===== config.mk =====
export PLATFORM = ihp-sg13g2
export DESIGN_NAME = slowmem_arbiter
export DESIGN_NICKNAME = d
export VERILOG_FILES = /design/src/rtl/slowmem_arbiter.sv
export SDC_FILE = /design/constraint.sdc
export NUM_CORES = 1
export LEC_CHECK = 0
export BUFFER_PORTS_ARGS = -buffer_cell sg13g2_buf_4
export CORE_ASPECT_RATIO = 1.2
export CORE_MARGIN = 25
export CORE_UTILIZATION = 48
export CTS_CLUSTER_DIAMETER = 200
export CTS_CLUSTER_SIZE = 6
export DETAILED_ROUTE_END_ITERATION = 12
export PLACE_DENSITY = 0.81
export SLEW_MARGIN = 10
export SYNTH_ARGS = -nofsm -noshare
export SYNTH_HDL_FRONTEND = slang
export SYNTH_SLANG_ARGS = --single-unit

===== constraint.sdc =====
create_clock -name clk -period 1.3 [get_ports clk]
set_clock_uncertainty 0.1 [all_clocks]
set_input_delay 0.13 -clock clk [delete_from_list [all_inputs] [get_ports clk]]
set_output_delay 0.13 -clock clk [all_outputs]
set_load 0.005 [all_outputs]

===== src/rtl/slowmem_arbiter.sv =====
// Round-robin arbiter sharing one slowmem port between two instruction caches.
// One access in flight at a time; reads wait for mem_mfc, writes complete after the strobe.
module slowmem_arbiter #(
  parameter int unsigned MEMDELAY = 4
) (
  input  logic        clk,
  input  logic        reset,
  input  logic [1:0]  req,
  input  logic [15:0] addr0,
  input  logic [15:0] addr1,
  input  logic [15:0] wdata0,
  input  logic [15:0] wdata1,
  input  logic [1:0]  rnotw,
  output logic [1:0]  done,
  output logic [15:0] rdata,
  output logic        busy,
  output logic        mem_strobe,
  output logic [15:0] mem_addr,
  output logic [15:0] mem_wdata,
  output logic        mem_rnotw,
  input  logic        mem_mfc,
  input  logic [15:0] mem_rdata
);

  localparam int unsigned CntW = $clog2(MEMDELAY + 2);
  localparam logic [CntW-1:0] FlushLen = CntW'(MEMDELAY + 1);

  typedef enum logic [1:0] {StFlush, StIdle, StIssue, StWait} state_e;

  state_e          r_state, w_state_d;
  logic [CntW-1:0] r_cnt, w_cnt_d;
  logic            r_ptr, w_ptr_d;
  logic            r_port, w_port_d;
  logic            r_strobe, w_strobe_d;
  logic [15:0]     r_addr, w_addr_d;
  logic [15:0]     r_wdata, w_wdata_d;
  logic            r_rnotw, w_rnotw_d;
  logic [1:0]      r_done, w_done_d;
  logic [15:0]     r_rdata, w_rdata_d;
  logic            r_busy, w_busy_d;
  logic [1:0]      w_eff;
  logic            w_grant;

  always_ff @(posedge clk or negedge reset) begin
    if (!reset) begin
      r_state  <= StFlush;
      r_cnt    <= FlushLen;
      r_ptr    <= 1'b1;
      r_port   <= 1'b0;
      r_strobe <= 1'b0;
      r_addr   <= '0;
      r_wdata  <= '0;
      r_rnotw  <= 1'b1;
      r_done   <= '0;
      r_rdata  <= '0;
      r_busy   <= 1'b1;
    end else begin
      r_state  <= w_state_d;
      r_cnt    <= w_cnt_d;
      r_ptr    <= w_ptr_d;
      r_port   <= w_port_d;
      r_strobe <= w_strobe_d;
      r_addr   <= w_addr_d;
      r_wdata  <= w_wdata_d;
      r_rnotw  <= w_rnotw_d;
      r_done   <= w_done_d;
      r_rdata  <= w_rdata_d;
      r_busy   <= w_busy_d;
    end
  end

  // The port just completed is masked for the cycle its done is visible.
  assign w_eff   = req & ~r_done;
  assign w_grant = (w_eff == 2'b11) ? ~r_ptr : w_eff[1];

  always_comb begin
    w_state_d  = r_state;
    w_cnt_d    = r_cnt;
    w_ptr_d    = r_ptr;
    w_port_d   = r_port;
    w_strobe_d = 1'b0;
    w_addr_d   = r_addr;
    w_wdata_d  = r_wdata;
    w_rnotw_d  = r_rnotw;
    w_done_d   = '0;
    w_rdata_d  = r_rdata;
    unique case (r_state)
      StFlush: begin
        w_cnt_d = r_cnt - 1'b1;
        if (r_cnt <= CntW'(1)) w_state_d = StIdle;
      end
      StIdle: begin
        if (|w_eff) begin
          w_port_d   = w_grant;
          w_ptr_d    = w_grant;
          w_strobe_d = 1'b1;
          w_addr_d   = w_grant ? addr1 : addr0;
          w_wdata_d  = w_grant ? wdata1 : wdata0;
          w_rnotw_d  = rnotw[w_grant];
          w_state_d  = StIssue;
        end
      end
      StIssue: begin
        if (r_rnotw) begin
          w_state_d = StWait;
        end else begin
          w_done_d  = r_port ? 2'b10 : 2'b01;
          w_state_d = StIdle;
        end
      end
      StWait: begin
        if (mem_mfc) begin
          w_rdata_d = mem_rdata;
          w_done_d  = r_port ? 2'b10 : 2'b01;
          w_state_d = StIdle;
        end
      end
      default: w_state_d = StFlush;
    endcase
    w_busy_d = (w_state_d != StIdle);
  end

  assign done       = r_done;
  assign rdata      = r_rdata;
  assign busy       = r_busy;
  assign mem_strobe = r_strobe;
  assign mem_addr   = r_addr;
  assign mem_wdata  = r_wdata;
  assign mem_rnotw  = r_rnotw;

endmodule


==> metrics.md, run 1 <==
| Metric | Value |
|---|---|
| Setup crit end kind | flop |
| DRT iter0 DRCs | 249 |
| Worst-path fanout max | 8 |
| Max-fanout violation count | 1 |
| Hold Vio Cnt, Final | 0 |
| Row count | 29 |
| Maximum vdd drop | 7.90 mV |
| Slowest stage cell, crit path | dfrbpq_1 |
| Number of global-route vias before repair | 3069 |
| Tapcells | 0 |
| Yosys top cell by area | dfrbpq_1 |
| Clock Path Buffers | 2 |
| Sequential fraction of the synthesis area | 57.7% |
| Failing checks | max-fanout violations |
| Metal3 Track Usage GR | 11.7% |
| Initial core utilization | 49.7% |
| Worst rel slew slack | 90.2% |
| Metal4 Use GR | 0.434% |
| Pre-CTS setup slack | 158 ps |
| Number of synthesized register bits | 60 |
| Routed length on Metal3 | 5870 um |
| Most frequent cell after synthesis | nand3_1 |
| Vias per cell | 5.60 |
| Metal4 WL post-DR | 921 um |
| Status | finished with violations |
| CP dominant cell by count | nand3_1 |
| Vias | 2915 |
| Post-layout min period | 1190 ps |
| First-pass GRT wire length | 23900 um |
| Reg clk slew, reported paths | 30 ps |
| Cell Pwr Density | 948 mW/mm^2 |
| Syn-to-layout area delta | 71.6% |
| GPL Wtd Cong | 0.556 |
| Drt total wl | 16200 um |
| Height of the die | 163 um |
| CP Capture Point | mem_wdata[13] |
| Metal2 WL | 9350 um |
| Share of cells above drive strength 1 | 33.4% |
| Synth area leaders | dfrbpq_1 58%, nand3_1 12%, nand2_1 9.3%, mux2_1 5.7%, buf_8 4.6% |
| Core area | 0.0103 mm^2 |
| RR Endpoint | mem_wdata[13] |
| Worst setup margin | 108 ps |
| Synthesized area | 0.00509 mm^2 |
| Clock Sinks | 60 |
| Pin count of the biggest net entering global routing | 17 |
| Total CTS buffers | 17 |
| Worst-Skew Late Latency | 330 ps |
| CTS root buf | buf_4 |
| Highest clock rate | 839 MHz |
| Routed len/inst | 31.0 um |
| Reg2reg start | r_state[0] |
| Most used DFF post-synth | dfrbpq_1 |
| Synthesized instance count | 258 |
| Most frequent cells after synthesis | 66 x nand3_1, 65 x nand2_1, 60 x dfrbpq_1, 16 x mux2_1, 10 x buf_8 |
| Nets | 606 |
| IO buf count | 139 |
| Max_cap viols | 0 |
| Critical Path Source | r_state[0] |
| Reg2Reg Depth | 6 |
| I/O pin cnt | 140 |
| Reg-to-reg slack, setup | 110 ps |
| First-pass iteration count of the detailed router | 4 |
| Syn avg cell area | 19.7 um^2 |
| Metal2 Usage GRT | 28.5% |
| Cell variety after synth | 24 |
| Critical Path Max Stage Delay | 210 ps |
| H-tree level count | 4 |
| Post-synth top area share | 57.7% |
| CTS tree | built |
| RSZ-0062 raised after global routing | no |
| Post-DP HPWL | 10800 um |
| Critical Path Source Type | flop |
| Initial antenna violation count | 0 |
| Leak Pwr | 209 nW |
| Ant diodes | 0 |
| Worst slew pin tran | 245 ps |
| Total grt overflow | 0 |
| DRC | 0 |
| Synth Warn # | 1 |
| Final core utilization | 85.2% |
| Worst endpoint data arrival time | 1300 ps |
| # fillers | 309 |
| Die W | 144 um |
| Critical path data required time | 1400 ps |
| GR peak layer | Metal2 |
| Die area | 0.0235 mm^2 |
| Setup CP Type | reg2reg |
| Post-route clock period utilization | 91.7% |
| Post-Syn Nets | 345 |
| Final ANT Viol Nets | 0 |
| Gr usage total | 9.56% |
| Post-route setup TNS | 0 ps |
| Worst Hold Class | in2reg |
| Crit-path cells | nor2b_2, and2_1, buf_8, buf_2, nand3_1, nand3_1 |
| Final setup vio count | 0 |
| Fin. max-slew vios | 0 |
==> power by group <==
group          total (W)  internal [W]  switching, W
registers        0.00410       0.00375      0.000349
clock network    0.00145      0.000933      0.000517
logic            0.00274       0.00158       0.00116
total            0.00829       0.00626       0.00202
==> repair_timing <==
action | in CTS | in global routing
hold buffers | 84 | 0
resized for setup | 0 | 2
hold endpoints to repair | 56 | 0
setup buffers | 0 | 0
setup endpoints to repair | 0 | 1
==> final cells by class <==
cell class	instances	area, um^2	share of cell area, %
inverters	5	29.0	0.332
flip-flops and latches	60	2940	33.6
repair buffers	260	3710	42.4
clock buffers	17	392	4.48
multi-input cells	175	1660	18.9
clock inverters	4	21.8	0.249
==> worst min-delay path by stage <==
stage / startpoint / endpoint / slack (ps) / cells past startpoint
floorplan: reset / busy / 130 / 0
global placement: r_port / done[0] / 160 / 1
detailed placement: r_port / done[0] / 160 / 1
CTS: req[1] / r_port / 120 / 5
global route: req[1] / r_port / 130 / 5
finish: req[1] / r_port / 140 / 5
==> flip-flops by register name, summed over array words and instances, names as in the netlist <==
register,cells
busy,1
done,2
mem_addr,16
mem_rnotw,1
mem_strobe,1
mem_wdata,16
r_cnt,3
r_port,1
r_ptr,1
r_state,2
rdata,16
==> metrics by stage <==
stage	cell area, um^2	power (W)	hold slack, ps	std cells
floorplan	5090	0.00541	127	258
global placement	6950	0.00650	156	416
detailed placement	6950	0.00656	161	416
CTS	8740	0.00817	116	521
global route	8740	0.00871	135	521
finish	8740	0.00829	136	521
==> per-layer routing <==
layer   part of all wire [%]  vias to the layer above
Metal1                     -                     1442
Metal2                    58                     1350
Metal3                    36                      120
Metal4                   5.7                        3
Metal5                  0.11                        -
==> worst max-delay path: cells and delay by family, from the launching register on <==
kind	cells	cell delay [ps]
AND/OR/NAND/NOR	4	510
buffers and inverters	2	250
flip-flops	1	210
==> cells by family after synthesis <==
| family | after synthesis | share of synthesized area (%) |
|---|---|---|
| compound gates | 5 | 0.996 |
| xor+xnor | 3 | 0.855 |
| buf+inv | 23 | 9.79 |
| flops | 60 | 57.7 |
| mux | 16 | 5.70 |
| simple gates | 151 | 25.0 |
==> cell usage in the layout (no fill, tap or decap), types with 3 or more instances in the layout <==
master	netlist	final
nor2_1	4	4
o21ai_1	3	3
buf_8	10	17
mux2_1	16	16
inv_1	4	8
dlygate4sd3_1	0	84
dfrbpq_1	60	60
nand2_2	3	3
buf_1	0	25
nand3_1	66	66
nand2b_1	3	3
nand2_1	65	65
buf_2	1	9
buf_4	3	142
No activity file was read; power rests on OpenSTA's default activity.
==> run 2, diff against run 1 <==
--- a/config.mk
+++ b/config.mk
@@ -6,13 +6,16 @@
 export NUM_CORES = 1
 export LEC_CHECK = 0
 export BUFFER_PORTS_ARGS = -buffer_cell sg13g2_buf_4
+export CELL_PAD_IN_SITES_DETAIL_PLACEMENT = 0
+export CELL_PAD_IN_SITES_GLOBAL_PLACEMENT = 1
 export CORE_ASPECT_RATIO = 1.2
 export CORE_MARGIN = 25
-export CORE_UTILIZATION = 48
+export CORE_UTILIZATION = 38
 export CTS_CLUSTER_DIAMETER = 200
 export CTS_CLUSTER_SIZE = 6
 export DETAILED_ROUTE_END_ITERATION = 12
-export PLACE_DENSITY = 0.81
+export PLACE_DENSITY_LB_ADDON = 0.1
+export RECOVER_POWER = 100
 export SLEW_MARGIN = 10
 export SYNTH_ARGS = -nofsm -noshare
 export SYNTH_HDL_FRONTEND = slang
==> run 2 against run 1 <==
Net effect: the flow still finishes with violations (max-fanout violations); non-clock buffer count unchanged; die area rose by 17%; maximum frequency is 2.1% higher; via count shrank 8.8%; worst setup slack gained 24 ps; wire length fell by 11%; first-iteration DRC count down 65%.
==> metrics.md, run 2 (synthesis gave the netlist of run 1 again) <==
| Metric | Value |
|---|---|
| Placed cells | 417 |
| Post-DP HPWL | 10900 um |
| Hold Vio Cnt, Final | 0 |
| Clock Power Share | 18.5% |
| Ant diodes | 0 |
| Total grt overflow | 0 |
| Max-fanout violation count | 1 |
| IO buf count | 139 |
| Reg2reg start | r_state[0] |
| Initial core utilization | 38.9% |
| Worst slew pin tran | 242 ps |
| Initial antenna violation count | 0 |
| Vias per cell | 5.10 |
| Worst Path Buf+Inv | 2 |
| Pin count of the biggest net entering global routing | 17 |
| Finished Cell Area | 0.00864 mm^2 |
| Crit-path cells | nor2b_2, and3_1, buf_2, buf_1, nand2_1, nand3_1 |
| Clock Path Buffers | 2 |
| Tapcells | 0 |
| Switch share | 23.0% |
| Gr usage total | 7.37% |
| Int Pwr | 0.00605 W |
| CTS tree | built |
| Nets | 606 |
| Cell Pwr Density | 910 mW/mm^2 |
| Worst-path fanout max | 8 |
| DRC | 0 |
| Die W | 156 um |
| Levels on crit path | 6 |
| Worst-Skew Late Latency | 330 ps |
| Maximum vdd drop | 36.3 mV |
| Pre-CTS setup slack | 148 ps |
| Post-layout min period | 1170 ps |
| Commonest non-fill, non-tap cell in the layout | buf_4 |
| Die area | 0.0275 mm^2 |
| Dpl cell area | 0.00697 mm^2 |
| Core area | 0.0131 mm^2 |
| Worst Hold Class | in2reg |
| Final ANT Viol Nets | 0 |
| First-pass iteration count of the detailed router | 4 |
| Metal4 WL post-DR | 127 um |
| Share of cells above drive strength 1 | 21.7% |
| DRT iter0 DRCs | 87 |
| Net switching power | 0.00181 W |
| Routed len/inst | 27.6 um |
| Setup CP Type | reg2reg |
| Worst endpoint data arrival time | 1280 ps |
| Height of the die | 177 um |
| Comb pwr share | 30.5% |
| RSZ-0062 raised after global routing | no |
| Status | finished with violations |
| Number of global-route vias before repair | 2938 |
| Worst Hold Launch | req[0] |
| First-pass GRT wire length | 21300 um |
| Post-route setup TNS | 0 ps |
| Final setup vio count | 0 |
| Drt total wl | 14400 um |
| Highest clock rate | 856 MHz |
| Routed length on Metal3 | 5940 um |
| Clock Sinks | 60 |
| Setup crit end kind | flop |
| Reg power frac | 50.9% |
| Worst setup margin | 132 ps |
| Reg clk slew, reported paths | 30 ps |
| Cell family with the largest share of critical-path delay | simple AND/OR/NAND/NOR gates |
| Leak Pwr | 369 nW |
| Failing checks | max-fanout violations |
| Vias | 2658 |
| Critical Path Max Stage Delay | 210 ps |
| H-tree level count | 4 |
| Fin. max-slew vios | 0 |
| Row count | 33 |
| Worst rel slew slack | 90.4% |
| Syn-to-layout area delta | 69.6% |
| Critical Path Source Type | flop |
| Slowest stage cell, crit path | dfrbpq_1 |
| Critical Path Source | r_state[0] |
| Post-route clock period utilization | 89.8% |
| Critical path data required time | 1410 ps |
| Cts repair resizes | 0 |
| Commonest cells after routing, fill and taps aside | 88 x buf_4, 83 x dlygate4sd3_1, 66 x nand2_1, 66 x nand3_1, 60 x dfrbpq_1 |
| Reg2Reg Depth | 6 |
| Max_cap viols | 0 |
| I/O pin cnt | 140 |
| Total CTS buffers | 17 |
| GPL Wtd Cong | 0.550 |
| Post-Layout Cell Count | 521 |
| Metal2 WL | 8300 um |
| Hold depth | 5 |
| CTS root buf | buf_4 |
run 2: layer usage:
metal	GRT usage [%]	part of all wire (%)
Metal5	0	0
Metal4	0	0.88
Metal2	19.7	58
Metal3	10.8	41
run 2: final cells by class:
cell class,instances,area (um^2)
clock buffers,17,392
clock inverters,4,21.8
fillers,616,4470
inverters,5,29.0
multi-input cells,175,1650
flip-flops and latches,60,2940
repair buffers,260,3610
run 2: worst paths after layout:
| kind | to | slack, ps |
|---|---|---|
| setup / recovery | mem_wdata[2] | 130 |
| hold / removal | mem_addr[11] | 140 |
| setup reg to reg | mem_wdata[2] | 130 |
| hold reg to reg | r_cnt[0] | 180 |
| max in group asynchronous | mem_addr[12] | 410 |
| min in group asynchronous | mem_wdata[6] | 160 |
run 2: power by group through the flow:
stage	clock (W)	sequential, W	combinational, W
6_report	0.00146	0.00401	0.00240
5_1_grt	0.00158	0.00409	0.00268
4_1_cts	0.00149	0.00407	0.00268
3_5_place_dp	0	0.00409	0.00251
3_3_place_gp	0	0.00407	0.00249
2_1_floorplan	0	0.00404	0.00138
run 2: worst register-to-register path, stage delays in order (launching register included):
cell	delay, ps
dfrbpq_1	210
nor2b_2	140
and3_1	150
buf_2	130
buf_1	190
nand2_1	90
nand3_1	40
run 2: timing repair:
item | CTS | global route
setup buffers | 0 | 0
endpoints found under the setup margin | 0 | 0
endpoints found under the hold margin | 51 | 0
hold buffers | 83 | 0
run 2: stage by stage:
step | util, % | hold WS, ps | power (W)
finish | 65.9 | 142 | 0.00787
global route | 65.9 | 152 | 0.00835
CTS | 66.6 | 92.0 | 0.00824
detailed placement | 53.1 | 173 | 0.00660
global placement | 53.1 | 168 | 0.00656
floorplan | - | 127 | 0.00541
==> run 3, diff against run 2 <==
--- a/config.mk
+++ b/config.mk
@@ -5,12 +5,13 @@
 export SDC_FILE = /design/constraint.sdc
 export NUM_CORES = 1
 export LEC_CHECK = 0
+export ABC_AREA = 1
 export BUFFER_PORTS_ARGS = -buffer_cell sg13g2_buf_4
 export CELL_PAD_IN_SITES_DETAIL_PLACEMENT = 0
 export CELL_PAD_IN_SITES_GLOBAL_PLACEMENT = 1
 export CORE_ASPECT_RATIO = 1.2
 export CORE_MARGIN = 25
-export CORE_UTILIZATION = 38
+export CORE_UTILIZATION = 37
 export CTS_CLUSTER_DIAMETER = 200
 export CTS_CLUSTER_SIZE = 6
 export DETAILED_ROUTE_END_ITERATION = 12
==> run 3 against run 2 <==
Net effect: the flow still finishes with violations (max-fanout violations); cell count up 3.3%; area after synthesis fell by 2.2%; global-route usage rose by 0.69 points; final area increased by 2.4%; largest power group unchanged.
==> metrics.md, run 3 <==
| Metric | Value |
|---|---|
| Syn avg cell area | 18.4 um^2 |
| CTS tree | built |
| Synth Warn # | 1 |
| Combined area of the multi-input logic cells | 0.00174 mm^2 |
| Total CTS buffers | 17 |
| Reg2Reg Depth | 7 |
| Die area | 0.0276 mm^2 |
| Pre-CTS setup slack | 164 ps |
| First-pass iteration count of the detailed router | 4 |
| Setup CP Type | reg2reg |
| RSZ-0062 raised after global routing | no |
| Worst endpoint data arrival time | 1300 ps |
| Vias | 2994 |
| Status | finished with violations |
| Worst-Skew Late Latency | 320 ps |
| Final setup vio count | 0 |
| Worst setup margin | 98.3 ps |
| Height of the die | 177 um |
| Post-layout min period | 1200 ps |
| Clock Sinks | 60 |
| Commonest non-fill, non-tap cell in the layout | buf_4 |
| Max_cap viols | 0 |
| Row count | 33 |
| Core area | 0.0131 mm^2 |
| Routed length on Metal3 | 6870 um |
| Worst Hold Class | in2reg |
| Metal4 WL post-DR | 340 um |
| Reg2reg start | r_state[0] |
| IO buf count | 139 |
| Number of global-route vias before repair | 3206 |
| Cell variety after synth | 21 |
| Highest clock rate | 832 MHz |
| H-tree level count | 4 |
| # fillers | 601 |
| Ant diodes | 0 |
| Maximum vdd drop | 9.21 mV |
| Tapcells | 0 |
| Nets | 623 |
| DRT iter0 DRCs | 173 |
| Pin count of the biggest net entering global routing | 17 |
| Number of synthesized register bits | 60 |
| Setup crit end kind | flop |
| Worst rel slew slack | 89.9% |
| Most used DFF post-synth | dfrbpq_1 |
| Fin. max-slew vios | 0 |
| Post-route setup TNS | 0 ps |
| Pwr Total | 0.00822 W |
| Share of cells above drive strength 1 | 21.4% |
| Initial antenna violation count | 0 |
| Gr usage total | 8.06% |
| Commonest cells after routing, fill and taps aside | 87 x buf_4, 83 x dlygate4sd3_1, 69 x nand3_1 |
| Leak Pwr | 355 nW |
| Yosys top cell by area | dfrbpq_1 |
| Drt total wl | 16000 um |
| Synthesized instance count | 271 |
| CTS root buf | buf_4 |
| GPL Wtd Cong | 0.576 |
| Post-route clock period utilization | 92.4% |
| RR Endpoint | mem_wdata[6] |
| Die W | 156 um |
| Post-Syn Nets | 358 |
| FF/Latch Area | 0.00294 mm^2 |
| Critical Path Source | r_state[0] |
| Critical Path Source Type | flop |
| Synth area leaders | dfrbpq_1 59%, nand3_1 13%, nand4_1 7.0%, nand2_1 6.0%, mux2_1 5.8% |
| Max-fanout violation count | 1 |
| DRC | 0 |
| Final ANT Viol Nets | 0 |
| Post-DP HPWL | 11800 um |
| Sequential fraction of the synthesis area | 59.0% |
| Vias per cell | 5.57 |
| Hold Vio Cnt, Final | 0 |
| Synthesized area | 0.00498 mm^2 |
| First-pass GRT wire length | 23900 um |
| Total grt overflow | 0 |
| Worst slew pin tran | 254 ps |
| Reg clk slew, reported paths | 30 ps |
| Post-synth top area share | 59.0% |
| Reg-to-reg slack, setup | 100 ps |
| Failing checks | max-fanout violations |
| Critical path data required time | 1400 ps |
| Worst-path fanout max | 7 |
| Most frequent cell after synthesis | nand3_1 |
| Clock Path Buffers | 2 |
| I/O pin cnt | 140 |
| Cell Pwr Density | 928 mW/mm^2 |
| Syn-to-layout area delta | 77.6% |
| CP Capture Point | mem_wdata[6] |
| Routed len/inst | 29.7 um |
| Metal2 WL | 8740 um |
| Initial core utilization | 38.0% |
| Most frequent cells after synthesis | 69 x nand3_1, 60 x dfrbpq_1, 41 x nand2_1, 32 x nand4_1, 16 x mux2_1 |
run 3: cell types whose count changed in the layout (fill, tap and decap cells not counted), sizes merged, moves of 2 or more:
cell         change
nand2           -26
inv              +8
dlygate4sd2      +3
nand2b           -2
nand3b           -2
buf              +5
nand3            +3
and2             -2
nor2b            -2
and3             -2
a21oi            +5
nand4           +32
run 3: area by class of cell:
| type | instances | share of cell area [%] |
|---|---|---|
| Timing Repair Buffer | 268 | 41.6 |
| Sequential cell | 60 | 33.2 |
| Multi-Input combinational cell | 176 | 19.6 |
| Clock buffer | 17 | 4.43 |
| Inverter | 13 | 0.841 |
| Clock inverter | 4 | 0.246 |
run 3: logic make-up (layout without fill, tap and decap cells):
logic type             Yosys count  after routing  synth area share, %
AND/OR/NAND/NOR                151            151                 27.1
flip-flops                      60             60                 59.0
buffers and inverters           35            302                 6.12
multiplexers                    16             16                 5.83
AO/OA/AOI/OAI                    7              7                 1.38
XOR/XNOR                         2              2                0.583
run 3: timing repair:
| action | CTS | global route |
|---|---|---|
| setup endpoints to repair | 0 | 1 |
| hold buffers | 83 | 0 |
| resized for setup | 0 | 1 |
| endpoints found under the hold margin | 50 | 0 |
| setup buffers | 0 | 0 |
run 3: worst min path at each step:
stage	from	end	slack (ps)	cells after the start
CTS	reset	mem_addr[13]	20	2
global placement	r_port	done[0]	160	1
floorplan	reset	busy	130	0
finish	req[0]	mem_strobe	40	4
detailed placement	r_port	done[0]	160	1
global route	req[0]	mem_strobe	40	4
run 3: power by group:
part	internal (W)	switching (W)	total, W
clock	0.000933	0.000522	0.00146
combinational	0.00147	0.00127	0.00273
sequential	0.00377	0.000258	0.00403
total	0.00617	0.00205	0.00822
run 3: metrics by stage:
step                      hold slack, ps  cell area, um^2  utilization [%]  cells
after floorplan                      127             4980                -    271
after global placement               158             7130             54.4    434
after detailed placement             161             7130             54.4    434
after CTS                           15.5             8900             67.9    538
after global routing                43.0             8850             67.5    538
final                               39.0             8850             67.5    538
run 3: per-layer routing:
layer / global-route usage [%] / share of wire (%)
Metal5: 0 / 0
Metal2: 20.7 / 55
Metal3: 12.3 / 43
Metal4: 0.149 / 2.1
run 3: critical path, cell delays in order (launching register included):
cell      delay (ps)
dfrbpq_1         200
inv_2             50
nor2_2            60
buf_2            140
buf_4            140
buf_1            130
nand4_1          180
nand3_1           90
